===== src/rtl/jpeg_pkg.sv =====
// Shared JPEG coefficient-path constants, shared by the accumulator, serializer and entropy encoder.
// Also holds the FSM encoding and small mask helpers.
package jpeg_pkg;

  localparam int unsigned COEFF_WIDTH  = 12;
  localparam int unsigned BLOCK_COEFFS = 64;
  localparam int unsigned IDX_W        = 6;
  localparam int unsigned RUN_W        = 6;

  typedef enum logic [0:0] {
    StIdle,
    StEmit
  } ser_state_e;

  // Positions strictly above idx; the shift wraps to zero at the last slot, giving an empty mask.
  function automatic logic [BLOCK_COEFFS-1:0] above_mask(input logic [IDX_W-1:0] idx);
    logic [BLOCK_COEFFS-1:0] upto;
    upto = (BLOCK_COEFFS'(2) << idx) - BLOCK_COEFFS'(1);
    return ~upto;
  endfunction

endpackage


===== src/rtl/next_nonzero_finder.sv =====
// Masked priority encoder: lowest set mask bit strictly above the current index.
module next_nonzero_finder
  import jpeg_pkg::*;
(
  input  logic [BLOCK_COEFFS-1:0] mask_i,
  input  logic [IDX_W-1:0]        cur_idx_i,
  output logic [IDX_W-1:0]        next_idx_o,
  output logic                    found_o
);

  logic [BLOCK_COEFFS-1:0] cand;

  always_comb begin
    cand       = mask_i & above_mask(cur_idx_i);
    next_idx_o = '0;
    found_o    = 1'b0;
    // Scan downwards so the lowest candidate wins.
    for (int i = BLOCK_COEFFS - 1; i >= 0; i--) begin
      if (cand[i]) begin
        next_idx_o = IDX_W'(i);
        found_o    = 1'b1;
      end
    end
  end

endmodule


===== src/rtl/coeff_serializer.sv =====
// Serializes one parallel 64-coefficient block into (value, index, run) beats,
// optionally skipping zero AC coefficients and flagging the final beat of each block.
module coeff_serializer
  import jpeg_pkg::*;
#(
  parameter int unsigned WIDTH      = COEFF_WIDTH,
  parameter bit          SKIP_ZEROS = 1'b1
) (
  input  logic                          clk,
  input  logic                          rst_n,
  input  logic [WIDTH*BLOCK_COEFFS-1:0] block_in_flat,
  input  logic                          block_in_valid,
  output logic                          block_in_ready,
  output logic [WIDTH-1:0]              coeff_out,
  output logic [IDX_W-1:0]              coeff_index,
  output logic [RUN_W-1:0]              coeff_run,
  output logic                          coeff_valid,
  input  logic                          coeff_ready,
  output logic                          block_done,
  output logic                          coeff_eob
);

  localparam logic [IDX_W-1:0] LastIdx = IDX_W'(BLOCK_COEFFS - 1);

  ser_state_e                    state_q, state_d;
  logic                          ready_q, ready_d;
  logic                          valid_q, valid_d;
  logic [WIDTH*BLOCK_COEFFS-1:0] blk_q, blk_d;
  logic [BLOCK_COEFFS-1:0]       mask_q, mask_d;
  logic [WIDTH-1:0]              out_q, out_d;
  logic [IDX_W-1:0]              idx_q, idx_d;
  logic [RUN_W-1:0]              run_q, run_d;
  logic                          done_q, done_d;
  logic                          eob_q, eob_d;

  logic [BLOCK_COEFFS-1:0] in_mask;
  logic [BLOCK_COEFFS-1:0] look_mask;
  logic [IDX_W-1:0]        look_idx;
  logic                    look_found;
  logic [IDX_W-1:0]        nxt_idx;
  logic                    nxt_found;

  // Without zero skipping every slot counts as occupied, so the same stepping logic walks 0..63.
  always_comb begin
    in_mask = '1;
    if (SKIP_ZEROS) begin
      for (int i = 0; i < BLOCK_COEFFS; i++) begin
        in_mask[i] = |block_in_flat[i*WIDTH +: WIDTH];
      end
      in_mask[0] = 1'b1;
    end
  end

  next_nonzero_finder u_finder (
    .mask_i     (mask_q),
    .cur_idx_i  (idx_q),
    .next_idx_o (nxt_idx),
    .found_o    (nxt_found)
  );

  // Lookahead one beat further so block_done is registered alongside the beat it marks.
  assign look_mask  = (state_q == StIdle) ? in_mask : mask_q;
  assign look_idx   = (state_q == StIdle) ? '0 : nxt_idx;
  assign look_found = |(look_mask & above_mask(look_idx));

  always_comb begin
    state_d = state_q;
    valid_d = valid_q;
    blk_d   = blk_q;
    mask_d  = mask_q;
    out_d   = out_q;
    idx_d   = idx_q;
    run_d   = run_q;
    done_d  = done_q;
    eob_d   = eob_q;

    unique case (state_q)
      StIdle: begin
        if (ready_q && block_in_valid) begin
          blk_d   = block_in_flat;
          mask_d  = in_mask;
          out_d   = block_in_flat[WIDTH-1:0];
          idx_d   = '0;
          run_d   = '0;
          done_d  = ~look_found;
          eob_d   = ~look_found;
          valid_d = 1'b1;
          state_d = StEmit;
        end
      end
      StEmit: begin
        if (valid_q && coeff_ready) begin
          if (done_q || !nxt_found) begin
            valid_d = 1'b0;
            done_d  = 1'b0;
            eob_d   = 1'b0;
            state_d = StIdle;
          end else begin
            idx_d  = nxt_idx;
            out_d  = blk_q[int'(nxt_idx)*WIDTH +: WIDTH];
            run_d  = RUN_W'(nxt_idx - idx_q - IDX_W'(1));
            done_d = ~look_found;
            eob_d  = ~look_found && (nxt_idx != LastIdx);
          end
        end
      end
      default: state_d = StIdle;
    endcase

    ready_d = (state_d == StIdle);
  end

  always_ff @(posedge clk) begin
    if (!rst_n) begin
      state_q <= StIdle;
      ready_q <= 1'b0;
      valid_q <= 1'b0;
      blk_q   <= '0;
      mask_q  <= '0;
      out_q   <= '0;
      idx_q   <= '0;
      run_q   <= '0;
      done_q  <= 1'b0;
      eob_q   <= 1'b0;
    end else begin
      state_q <= state_d;
      ready_q <= ready_d;
      valid_q <= valid_d;
      blk_q   <= blk_d;
      mask_q  <= mask_d;
      out_q   <= out_d;
      idx_q   <= idx_d;
      run_q   <= run_d;
      done_q  <= done_d;
      eob_q   <= eob_d;
    end
  end

  assign block_in_ready = ready_q;
  assign coeff_valid    = valid_q;
  assign coeff_out      = out_q;
  assign coeff_index    = idx_q;
  assign coeff_run      = run_q;
  assign block_done     = done_q;
  assign coeff_eob      = eob_q;

endmodule


===== config.mk =====
export PLATFORM = ihp-sg13g2
export DESIGN_NAME = coeff_serializer
export DESIGN_NICKNAME = d
export VERILOG_FILES = /design/src/rtl/jpeg_pkg.sv /design/src/rtl/next_nonzero_finder.sv /design/src/rtl/coeff_serializer.sv
export SDC_FILE = /design/constraint.sdc
export NUM_CORES = 2
export LEC_CHECK = 0
export ABC_AREA = 0
export ABC_CLOCK_PERIOD_IN_PS = 3400
export BUFFER_PORTS_ARGS = -buffer_cell sg13g2_buf_2
export CAP_MARGIN = 20
export CORE_MARGIN = 24
export CORE_UTILIZATION = 55
export DETAILED_ROUTE_END_ITERATION = 10
export PLACE_DENSITY = 0.8
export SETUP_SLACK_MARGIN = 0.2
export SYNTH_ARGS = -nofsm -noshare
export SYNTH_HDL_FRONTEND = slang
export SYNTH_SLANG_ARGS = --single-unit

===== constraint.sdc =====
create_clock -name clk -period 3.4 [get_ports clk]
set_input_delay 0.17 -clock clk [delete_from_list [all_inputs] [get_ports clk]]
set_output_delay 0.17 -clock clk [all_outputs]
set_load 0.1 [all_outputs]

===== ihp-sg13g2_excerpts/config.mk =====
# From ihp-sg13g2/config.mk (excerpt)
# The design's config.mk overrides what is set with ?=.
export DONT_USE_CELLS += \
sg13g2_lgcp_1 \
sg13g2_sighold \
sg13g2_slgcp_1 \
sg13g2_dfrbp_2
export CORE_MARGIN ?= 17.5
export PLACE_DENSITY ?= 0.65
export MIN_ROUTING_LAYER    ?= Metal2
export MAX_ROUTING_LAYER    ?= Metal5

===== ihp-sg13g2_excerpts/tech.lef =====
# From ihp-sg13g2/lef/sg13g2_tech.lef (excerpt)
LAYER Metal2
  TYPE ROUTING ;
  DIRECTION VERTICAL ;
  PITCH 0.48 ;
  WIDTH 0.20 ;
END Metal2
LAYER Metal3
  TYPE ROUTING ;
  DIRECTION HORIZONTAL ;
  PITCH 0.42 ;
  WIDTH 0.20 ;
END Metal3
LAYER Metal4
  TYPE ROUTING ;
  DIRECTION VERTICAL ;
  PITCH 0.48 ;
  WIDTH 0.20 ;
END Metal4
LAYER Metal5
  TYPE ROUTING ;
  DIRECTION HORIZONTAL ;
  PITCH 0.42 ;
  WIDTH 0.20 ;
END Metal5
# From ihp-sg13g2/lef/sg13g2_stdcell.lef (excerpt)
SITE CoreSite
  CLASS CORE ;
  SIZE 0.48 BY 3.78 ;
END CoreSite

===== ihp-sg13g2_excerpts/setRC.tcl =====
# From ihp-sg13g2/setRC.tcl (excerpt)
# Resistance in kohm and capacitance in pF, per um of wire. Final timing uses extracted values instead.
set_layer_rc -layer Metal2 -resistance 2.53519E-03 -capacitance 1.69121E-04
set_layer_rc -layer Metal3 -resistance 1.54329E-03 -capacitance 1.82832E-04
set_layer_rc -layer Metal4 -resistance 6.31424E-04 -capacitance 1.66454E-04
set_layer_rc -layer Metal5 -resistance 6.84051E-04 -capacitance 8.57431E-05
set_wire_rc -signal -resistance 2.07259E-03 -capacitance 1.73072E-04
set_wire_rc -clock -resistance 2.48603E-03 -capacitance 1.44812E-04

===== ihp-sg13g2_excerpts/cells.lib =====
/* Parts of the Liberty data used for synthesis and timing (excerpt, values as in the source).
   Cells: for some kinds of gate, the type with the most instances after synthesis. It also covers
   part of the worst setup path after layout. Delay tables are given for some arcs of that path. Of
   an arc's conditions, only those that set its delay on the path are kept. The other tables are
   samples, cut to their first index points. Other cells, attributes and tables are omitted. */
/* ihp-sg13g2/lib/sg13g2_stdcell_typ_1p20V_25C.lib */
library (sg13g2_stdcell_typ_1p20V_25C) {
  delay_model : table_lookup;
  capacitive_load_unit (1,pf);
  leakage_power_unit : "1pW";
  time_unit : "1ns";
  voltage_unit : "1V";
  input_threshold_pct_fall : 50;
  input_threshold_pct_rise : 50;
  nom_temperature : 25;
  nom_voltage : 1.2;
  output_threshold_pct_fall : 50;
  output_threshold_pct_rise : 50;
  slew_lower_threshold_pct_fall : 20;
  slew_lower_threshold_pct_rise : 20;
  slew_upper_threshold_pct_fall : 80;
  slew_upper_threshold_pct_rise : 80;
  operating_conditions (sg13g2_stdcell_typ_1p20V_25C) {
    process : 1;
    temperature : 25;
    voltage : 1.2;
  }
  lu_table_template (TIMING_DELAY_7x7ds1) {
    variable_1 : input_net_transition;
    variable_2 : total_output_net_capacitance;
  }
  power_lut_template (passive_POWER_7x1ds1) {
    variable_1 : input_transition_time;
  }
  cell (sg13g2_a21o_1) {
    area : 12.7008;
    pin (X) {
      direction : "output";
      function : "((A1*A2)+B1)";
      max_capacitance : 0.3;
      timing () {
        related_pin : "A1";
        timing_sense : positive_unate;
        timing_type : combinational;
        when : "!B1";
        cell_fall (TIMING_DELAY_7x7ds1) {
          index_1 ("0.0186, 0.0966, 0.174, 0.3294, 0.6408, 1.263, 2.5074");
          index_2 ("0.001, 0.0234, 0.039, 0.0648, 0.108, 0.18, 0.3");
          values ( \
            "0.0920313, 0.15567, 0.191379, 0.249237, 0.345431, 0.50541, 0.771917", \
            "0.121914, 0.18623, 0.222115, 0.27992, 0.376049, 0.536137, 0.802504", \
            "0.142003, 0.208081, 0.244239, 0.302252, 0.39852, 0.558587, 0.824769", \
            "0.171254, 0.24099, 0.277612, 0.336056, 0.432499, 0.592608, 0.85904", \
            "0.209216, 0.28636, 0.324124, 0.382978, 0.479533, 0.63979, 0.906487", \
            "0.254496, 0.345753, 0.386177, 0.447115, 0.543385, 0.703412, 0.970003", \
            "0.310362, 0.422948, 0.468375, 0.53322, 0.633791, 0.795325, 1.06228" \
          );
        }
      }
    }
    pin (A1) {
      direction : "input";
      capacitance : 0.00271758;
    }
    pin (A2) {
      direction : "input";
      capacitance : 0.00280734;
    }
    pin (B1) {
      direction : "input";
      capacitance : 0.00263163;
    }
  }
  cell (sg13g2_a21oi_1) {
    area : 9.072;
    cell_leakage_power : 114.477;
    pin (Y) {
      direction : "output";
      function : "!((A1*A2)+B1)";
      max_capacitance : 0.3;
    }
    pin (A1) {
      direction : "input";
      capacitance : 0.00301392;
    }
    pin (A2) {
      direction : "input";
      capacitance : 0.00304949;
    }
    pin (B1) {
      direction : "input";
      capacitance : 0.00287829;
    }
  }
  cell (sg13g2_buf_1) {
    area : 7.2576;
    cell_leakage_power : 110.317;
    pin (X) {
      direction : "output";
      function : "A";
      max_capacitance : 0.3;
    }
    pin (A) {
      direction : "input";
      capacitance : 0.00226339;
    }
  }
  cell (sg13g2_buf_8) {
    area : 23.5872;
    pin (X) {
      direction : "output";
      function : "A";
      max_capacitance : 2.4;
      timing () {
        related_pin : "A";
        timing_sense : positive_unate;
        timing_type : combinational;
        cell_rise (TIMING_DELAY_7x7ds1) {
          index_1 ("0.0186, 0.0966, 0.174, 0.3294, 0.6408, 1.263, 2.5074");
          index_2 ("0.001, 0.1872, 0.312, 0.5184, 0.864, 1.44, 2.4");
          values ( \
            "0.0558704, 0.128711, 0.172578, 0.244419, 0.365035, 0.565099, 0.898737", \
            "0.0936785, 0.167695, 0.211413, 0.283443, 0.403843, 0.604508, 0.938082", \
            "0.118276, 0.194256, 0.23788, 0.309986, 0.430223, 0.630608, 0.964049", \
            "0.153844, 0.234287, 0.277558, 0.348997, 0.468887, 0.668695, 1.00243", \
            "0.202884, 0.292883, 0.335451, 0.406911, 0.526009, 0.725633, 1.05896", \
            "0.269509, 0.377137, 0.419155, 0.489546, 0.608051, 0.806617, 1.13888", \
            "0.359444, 0.487487, 0.536873, 0.606497, 0.725066, 0.923544, 1.25452" \
          );
        }
      }
    }
    pin (A) {
      direction : "input";
      capacitance : 0.00856578;
    }
  }
  cell (sg13g2_dfrbpq_1) {
    area : 48.9888;
    cell_leakage_power : 510.516;
    pin (Q) {
      direction : "output";
      function : "IQ";
      max_capacitance : 0.3;
    }
    pin (CLK) {
      direction : "input";
      capacitance : 0.00276968;
      internal_power () {
        rise_power (passive_POWER_7x1ds1) {
          index_1 ("0.0186, 0.0966, 0.174");
          values ( \
            "0.0110468, 0.0106605, 0.0106869" \
          );
        }
      }
    }
    pin (D) {
      direction : "input";
      capacitance : 0.00141962;
    }
    pin (RESET_B) {
      direction : "input";
      capacitance : 0.00508666;
    }
    ff (IQ,IQN) {
      clear : "RESET_B'";
      clocked_on : "CLK";
      next_state : "D";
    }
  }
  cell (sg13g2_nand2_1) {
    area : 7.2576;
    cell_leakage_power : 81.2456;
    pin (Y) {
      direction : "output";
      function : "!(A*B)";
      max_capacitance : 0.3;
    }
    pin (A) {
      direction : "input";
      capacitance : 0.00288593;
    }
    pin (B) {
      direction : "input";
      capacitance : 0.00297812;
    }
  }
  cell (sg13g2_nand3b_1) {
    area : 12.7008;
    pin (Y) {
      direction : "output";
      function : "!(!A_N*B*C)";
      max_capacitance : 0.3;
      timing () {
        related_pin : "A_N";
        timing_sense : positive_unate;
        timing_type : combinational;
        cell_fall (TIMING_DELAY_7x7ds1) {
          index_1 ("0.0186, 0.0966, 0.174, 0.3294, 0.6408, 1.263, 2.5074");
          index_2 ("0.001, 0.0234, 0.039, 0.0648, 0.108, 0.18, 0.3");
          values ( \
            "0.0761481, 0.214057, 0.307378, 0.461502, 0.71923, 1.14883, 1.86472", \
            "0.107709, 0.245637, 0.339225, 0.493611, 0.751407, 1.18122, 1.89755", \
            "0.127132, 0.265134, 0.35891, 0.513288, 0.772956, 1.2013, 1.91731", \
            "0.155041, 0.292877, 0.386609, 0.541097, 0.799201, 1.22905, 1.94541", \
            "0.192686, 0.330485, 0.424028, 0.578499, 0.836764, 1.26663, 1.98261", \
            "0.239366, 0.381156, 0.473999, 0.627672, 0.88559, 1.31557, 2.03175", \
            "0.293573, 0.447047, 0.540555, 0.693723, 0.950757, 1.38022, 2.09688" \
          );
        }
      }
    }
    pin (A_N) {
      direction : "input";
      capacitance : 0.00222256;
    }
    pin (B) {
      direction : "input";
      capacitance : 0.00297309;
    }
    pin (C) {
      direction : "input";
      capacitance : 0.00298984;
    }
  }
}

### Cells and area after synthesis, for the excerpt's cell types

Instances and area
* nand2_1: count 1637, total area 11880.7 sq um
* a21oi_1: count 866, total area 7856.4 sq um
* dfrbpq_1: count 860, total area 42130.4 sq um
* buf_1: count 346, total area 2511.1 sq um
* buf_8: count 40, total area 943.5 sq um
* a21o_1: count 35, total area 444.5 sq um
* nand3b_1: count 9, total area 114.3 sq um
* types not in the excerpt (35): count 1625, total area 21798.3 sq um
* all cells: count 5418, total area 87679.1 sq um

### Cell delays on the worst setup path of the routed design

With extracted wires. A load is pins plus wire; the timer also models wire resistance, so a delay can differ from the table's value at that load.

* kind: register to register
* launch clock arrival: 0.3788 ns

Arc by arc
* dfrbpq_2: pins CLK to Q, transitions rise to rise, input wire delay 0.0000 ns, slew at the input 0.0321 ns, fanout 5, output load 0.0345 pF, arc delay 0.2261 ns, arrival at the output 0.6049 ns
* buf_8: pins A to X, transitions rise to rise, input wire delay 0.0007 ns, slew at the input 0.0806 ns, fanout 6, output load 0.0257 pF, arc delay 0.0956 ns, arrival at the output 0.7012 ns
* buf_2: pins A to X, transitions rise to rise, input wire delay 0.0003 ns, slew at the input 0.0284 ns, fanout 8, output load 0.0434 pF, arc delay 0.1252 ns, arrival at the output 0.8267 ns
* nand3_1: pins B to Y, transitions rise to fall, input wire delay 0.0008 ns, slew at the input 0.0970 ns, fanout 2, output load 0.0150 pF, arc delay 0.1693 ns, arrival at the output 0.9968 ns
* o21ai_1: pins A1 to Y, transitions fall to rise, input wire delay 0.0004 ns, slew at the input 0.1467 ns, fanout 3, output load 0.0124 pF, arc delay 0.1918 ns, arrival at the output 1.1890 ns
* buf_1: pins A to X, transitions rise to rise, input wire delay 0.0001 ns, slew at the input 0.1586 ns, fanout 1, output load 0.0097 pF, arc delay 0.1255 ns, arrival at the output 1.3146 ns
* nand2_2: pins A to Y, transitions rise to fall, input wire delay 0.0001 ns, slew at the input 0.0516 ns, fanout 2, output load 0.0166 pF, arc delay 0.0738 ns, arrival at the output 1.3885 ns
* o21ai_1: pins A1 to Y, transitions fall to rise, input wire delay 0.0003 ns, slew at the input 0.0639 ns, fanout 1, output load 0.0101 pF, arc delay 0.1479 ns, arrival at the output 1.5367 ns
* a221oi_1: pins B1 to Y, transitions rise to fall, input wire delay 0.0002 ns, slew at the input 0.1324 ns, fanout 1, output load 0.0136 pF, arc delay 0.1501 ns, arrival at the output 1.6870 ns
* nand3b_1: pins A_N to Y, transitions fall to fall, input wire delay 0.0003 ns, slew at the input 0.1241 ns, fanout 2, output load 0.0098 pF, arc delay 0.1686 ns, arrival at the output 1.8559 ns
* a21o_1: pins A1 to X, transitions fall to fall, input wire delay 0.0001 ns, slew at the input 0.1090 ns, fanout 2, output load 0.0147 pF, arc delay 0.1646 ns, arrival at the output 2.0206 ns
* buf_8: pins A to X, transitions fall to fall, input wire delay 0.0001 ns, slew at the input 0.0618 ns, fanout 7, output load 0.0523 pF, arc delay 0.1011 ns, arrival at the output 2.1218 ns
* buf_2: pins A to X, transitions fall to fall, input wire delay 0.0022 ns, slew at the input 0.0353 ns, fanout 7, output load 0.0869 pF, arc delay 0.1732 ns, arrival at the output 2.2971 ns
* buf_1: pins A to X, transitions fall to fall, input wire delay 0.0042 ns, slew at the input 0.1405 ns, fanout 5, output load 0.0499 pF, arc delay 0.2130 ns, arrival at the output 2.5143 ns
* mux4_1: pins S1 to X, transitions fall to rise, input wire delay 0.0010 ns, slew at the input 0.1594 ns, fanout 1, output load 0.0159 pF, arc delay 0.1979 ns, arrival at the output 2.7132 ns
* mux4_1: pins A0 to X, transitions rise to rise, input wire delay 0.0004 ns, slew at the input 0.0855 ns, fanout 1, output load 0.0324 pF, arc delay 0.2707 ns, arrival at the output 2.9842 ns
* nand2_1: pins B to Y, transitions rise to fall, input wire delay 0.0016 ns, slew at the input 0.1464 ns, fanout 1, output load 0.0063 pF, arc delay 0.0966 ns, arrival at the output 3.0824 ns
* nand2_1: pins A to Y, transitions fall to rise, input wire delay 0.0001 ns, slew at the input 0.0772 ns, fanout 1, output load 0.0061 pF, arc delay 0.0567 ns, arrival at the output 3.1392 ns
* buf_4: pins A to X, transitions rise to rise, input wire delay 0.0001 ns, slew at the input 0.0445 ns, fanout 1, output load 0.0085 pF, arc delay 0.0908 ns, arrival at the output 3.2300 ns
* a21oi_1: pins B1 to Y, transitions rise to fall, input wire delay 0.0001 ns, slew at the input 0.0271 ns, fanout 1, output load 0.0067 pF, arc delay 0.0384 ns, arrival at the output 3.2686 ns
* nor4_1: pins D to Y, transitions fall to rise, input wire delay 0.0001 ns, slew at the input 0.0645 ns, fanout 1, output load 0.0074 pF, arc delay 0.1623 ns, arrival at the output 3.4310 ns

* arrival: 3.4311 ns
* data required time: 3.5980 ns
* path slack: 0.1669 ns

==> impl_results.md <==
* Max Cap Viol at 0
* WP depth at 20
* Synth area leader: dfrbpq_1
* Vias/cell at approximately 7.2
* Post-synthesis share of cell area spent on xor and xnor gates at 0.00166
* Placement Cell Area at approximately 100,000 um2
* DIE AREA at around 200,000 um2
* IO Port Bufs at 799
* Worst Path Required at 3600 ps
* Routed wire length at between 300,000 and 400,000 um
* Cell Rows at between 100 and 150
* Slowest cell delay on critical path at 270 ps
* Critical Path Start Type: flop
* Setup WS pre-CTS at -48.4 ps
* Worst path slowest cell: mux4_1
* First-pass GRT wire length at 487,000 um
* Clk Latency, worst-skew pair at about 390 ps
* Unrepaired setup endpoints after global routing: true
* CTS clk-pin slew, worst paths at ~30 ps
* WL/cell at ~44 um
* Fin Clk Skew at about 38 ps
* Area contributors post-synth: dfrbpq_1 (48%), nand2_1 (14%), a21oi_1 (9.0%)
* Reg2Reg Depth at 20
* Die Width at around 450 um
* Fin area at ~120,000 um2
* Number of CTS-inserted buffers at roughly 130
* Number of fill cells at between 5k and 6k
* Hpwl dp at 250,000 um
* Initial DRC count at about 8.5k
* Max-fanout violation count at 1
* Post-layout nets at approximately 9.0k
* H-tree depth at 4
* HP Class: in -> reg
* Seq/Total Area, Yosys at 0.481
* Share of cells above drive strength 1 at 0.143
* Mapped Area at about 88,000 um2
* Root Buffer: buf_16
* Yosys warnings at 1
* Total I/O pin count at 800
* Core Util, Final at 0.770
* Initial antenna violation count at 6
* Syn Inst Count at around 5.4k
* Drt first pass iters at 7
* Initial Util at 0.559
* Pin count of the biggest net entering global routing at 17
* Total GRT Usage at 0.222
* Post-DRT Antenna Nets at 0
* Netlist cell types at 42
* Drt drc at 0
* RD Place Congestion at about 0.67
* Rel. slew slack at 0.767
* Worst vdd ir at 14.0 mV
* Crit path arrival time at about 3400 ps
* Yosys reg bits at between 800 and 900
* Worst setup EP type: flop
* Post-Route Setup TNS at 0 ps
* Crit-path max FO at 8
* Sinks on Clock Net at 860
* Lkg Pwr at between 3000 and 4000 nW
* R2R Setup Slk at ~170 ps
* Finish-stage setup viols at 0
* Post-synthesis mux area share at 0.0995
* WP buf/inv at 7
* Final WS setup at roughly 170 ps
* FMAX at between 300 and 400 MHz
* Area share of the largest cell type after synthesis at 0.481
* Vias at 58.6k
* Hold Path Stages at 3
* Pins Over Slew Limit at 0
* Area growth, synth to finish at 37.7%
* Failing checks: max-fanout violations
* Final period util at 0.951
* Total grt overflow at 0
* Cells along the critical path: buf_8 > buf_2 > nand3_1 > o21ai_1 > buf_1 > nand2_2 > o21ai_1 > a221oi_1 > nand3b_1 > a21o_1 > buf_8 > buf_2 > buf_1 > mux4_1 > mux4_1 > nand2_1 > nand2_1 > buf_4 > a21oi_1 > nor4_1
* DIE HEIGHT at 447 um
* Hold slack at about 60 ps
* Vias in the first global route at between 50k and 60k
* Tap Cells at 0
* Fin crit period at approximately 3200 ps
* Pwr dens at roughly 250 nW/um2
* Fin. Hold Viols at 0
* Clock Path Buffers at 3
* Status: finished with violations
* Syn Area/Cell at ~16 um2
* Worst Tran Pin Value at around 590 ps
* CTS tree: built
* Cell family with most CP delay: buffers and inverters
* Complex-gate fraction of the synthesized area at 0.118
* Simple-Gate Fraction of Synth Area at 0.240
* Setup CP Type: reg -> reg
* Largest family of logic cells by synthesized area: simple AND/OR/NAND/NOR gates
* Core area at 157,000 um2
[area by class of cell]
class,instances,area (um2),area share
antenna,7,38.1,0.000316
multi-input combinational,4021,40500,0.336
tie,860,6240,0.0517
clock inverter,1,10.9,0.0000902
clock buffer,129,5850,0.0485
inverter,33,187,0.00155
sequential,860,42100,0.349
timing repair buffer,2287,25700,0.213
[cells in the mapped netlist, drive strengths merged]
| cell type | number |
|---|---|
| xnor2 | 10 |
| or3 | 12 |
| nand2 | 1650 |
| mux2 | 145 |
| and3 | 17 |
| o21ai | 99 |
| nor3 | 125 |
| nor2 | 294 |
| a22oi | 46 |
| and2 | 32 |
| a21o | 36 |
| or4 | 3 |
| nor4 | 239 |
| a221oi | 36 |
| tiehi | 1 |
| dfrbpq | 860 |
| nand3b | 9 |
| nand3 | 132 |
| and4 | 13 |
| or2 | 20 |
| nand4 | 24 |
| nor2b | 21 |
| buf | 503 |
| nand2b | 23 |
| a21oi | 875 |
| mux4 | 160 |
| inv | 33 |
[report_power, final]
group | internal [mW] | switching [mW]
registers | 14.4 | 0.325
logic | 3.57 | 3.49
clock network | 5.51 | 3.32
total | 23.5 | 7.13
[stage by stage]
stage | cells | total power [mW]
2_1_floorplan | 6277 | 18.8
3_3_place_gp | 7270 | 20.6
3_5_place_dp | 7270 | 20.7
4_1_cts | 8143 | 29.6
5_1_grt | 8198 | 31.0
6_report | 8198 | 30.6
[worst min-delay path, stage by stage]
cell,delay (ps)
buf_2,90
nand2_1,50
a21oi_1,60
[sequential cells by signal (all words and copies together) (netlist names)]
register        flops
coeff_out          12
coeff_index         6
coeff_valid         1
mask_q             63
block_done          1
coeff_run           6
blk_q             768
state_q             1
block_in_ready      1
coeff_eob           1
[cell families after synthesis]
kind of cell / after synthesis
simple gates: 2614
other cells: 1
buf+inv: 536
flops: 860
mux: 305
xor+xnor: 10
compound gates: 1092
[routing by layer]
layer / vias to the layer above / routed length, um / track usage
Metal4: 488 / 72600 / 0.100
Metal1: 24322 / - / -
Metal2: 27402 / 146000 / 0.503
Metal5: - / 4930 / 0.00556
Metal3: 6408 / 138000 / 0.307
[placed cells by master (no fill, tap or decap), drive strengths merged, types with 7 or more instances in the layout]
master	count
a21o	36
a21oi	875
a221oi	36
a22oi	46
and2	32
and3	17
and4	13
antennanp	7
buf	1673
dfrbpq	860
dlygate4sd3	743
inv	34
mux2	145
mux4	160
nand2	1650
nand2b	23
nand3	132
nand3b	9
nand4	24
nor2	294
nor2b	21
nor3	125
nor4	239
o21ai	99
or2	20
or3	12
tiehi	860
xnor2	10
[final timing paths]
| check | endpoint | start |
|---|---|---|
| setup / recovery | coeff_out[10]$_SDFFE_PN0P_ | coeff_index[3]$_SDFFE_PN0P_ |
| hold / removal | blk_q[166]$_SDFFE_PN0P_ | block_in_flat[166] |
| setup reg to reg | coeff_out[10]$_SDFFE_PN0P_ | coeff_index[3]$_SDFFE_PN0P_ |
| hold reg to reg | blk_q[592]$_SDFFE_PN0P_ | blk_q[592]$_SDFFE_PN0P_ |
[timing repair]
item,in CTS,in global routing
endpoints found under the setup margin,15,22
setup buffers,12,36
pin swaps,10,45
resized for setup,14,91
endpoints found under the hold margin,731,12
hold buffers,731,12
Power figures use the tool's default switching activity.
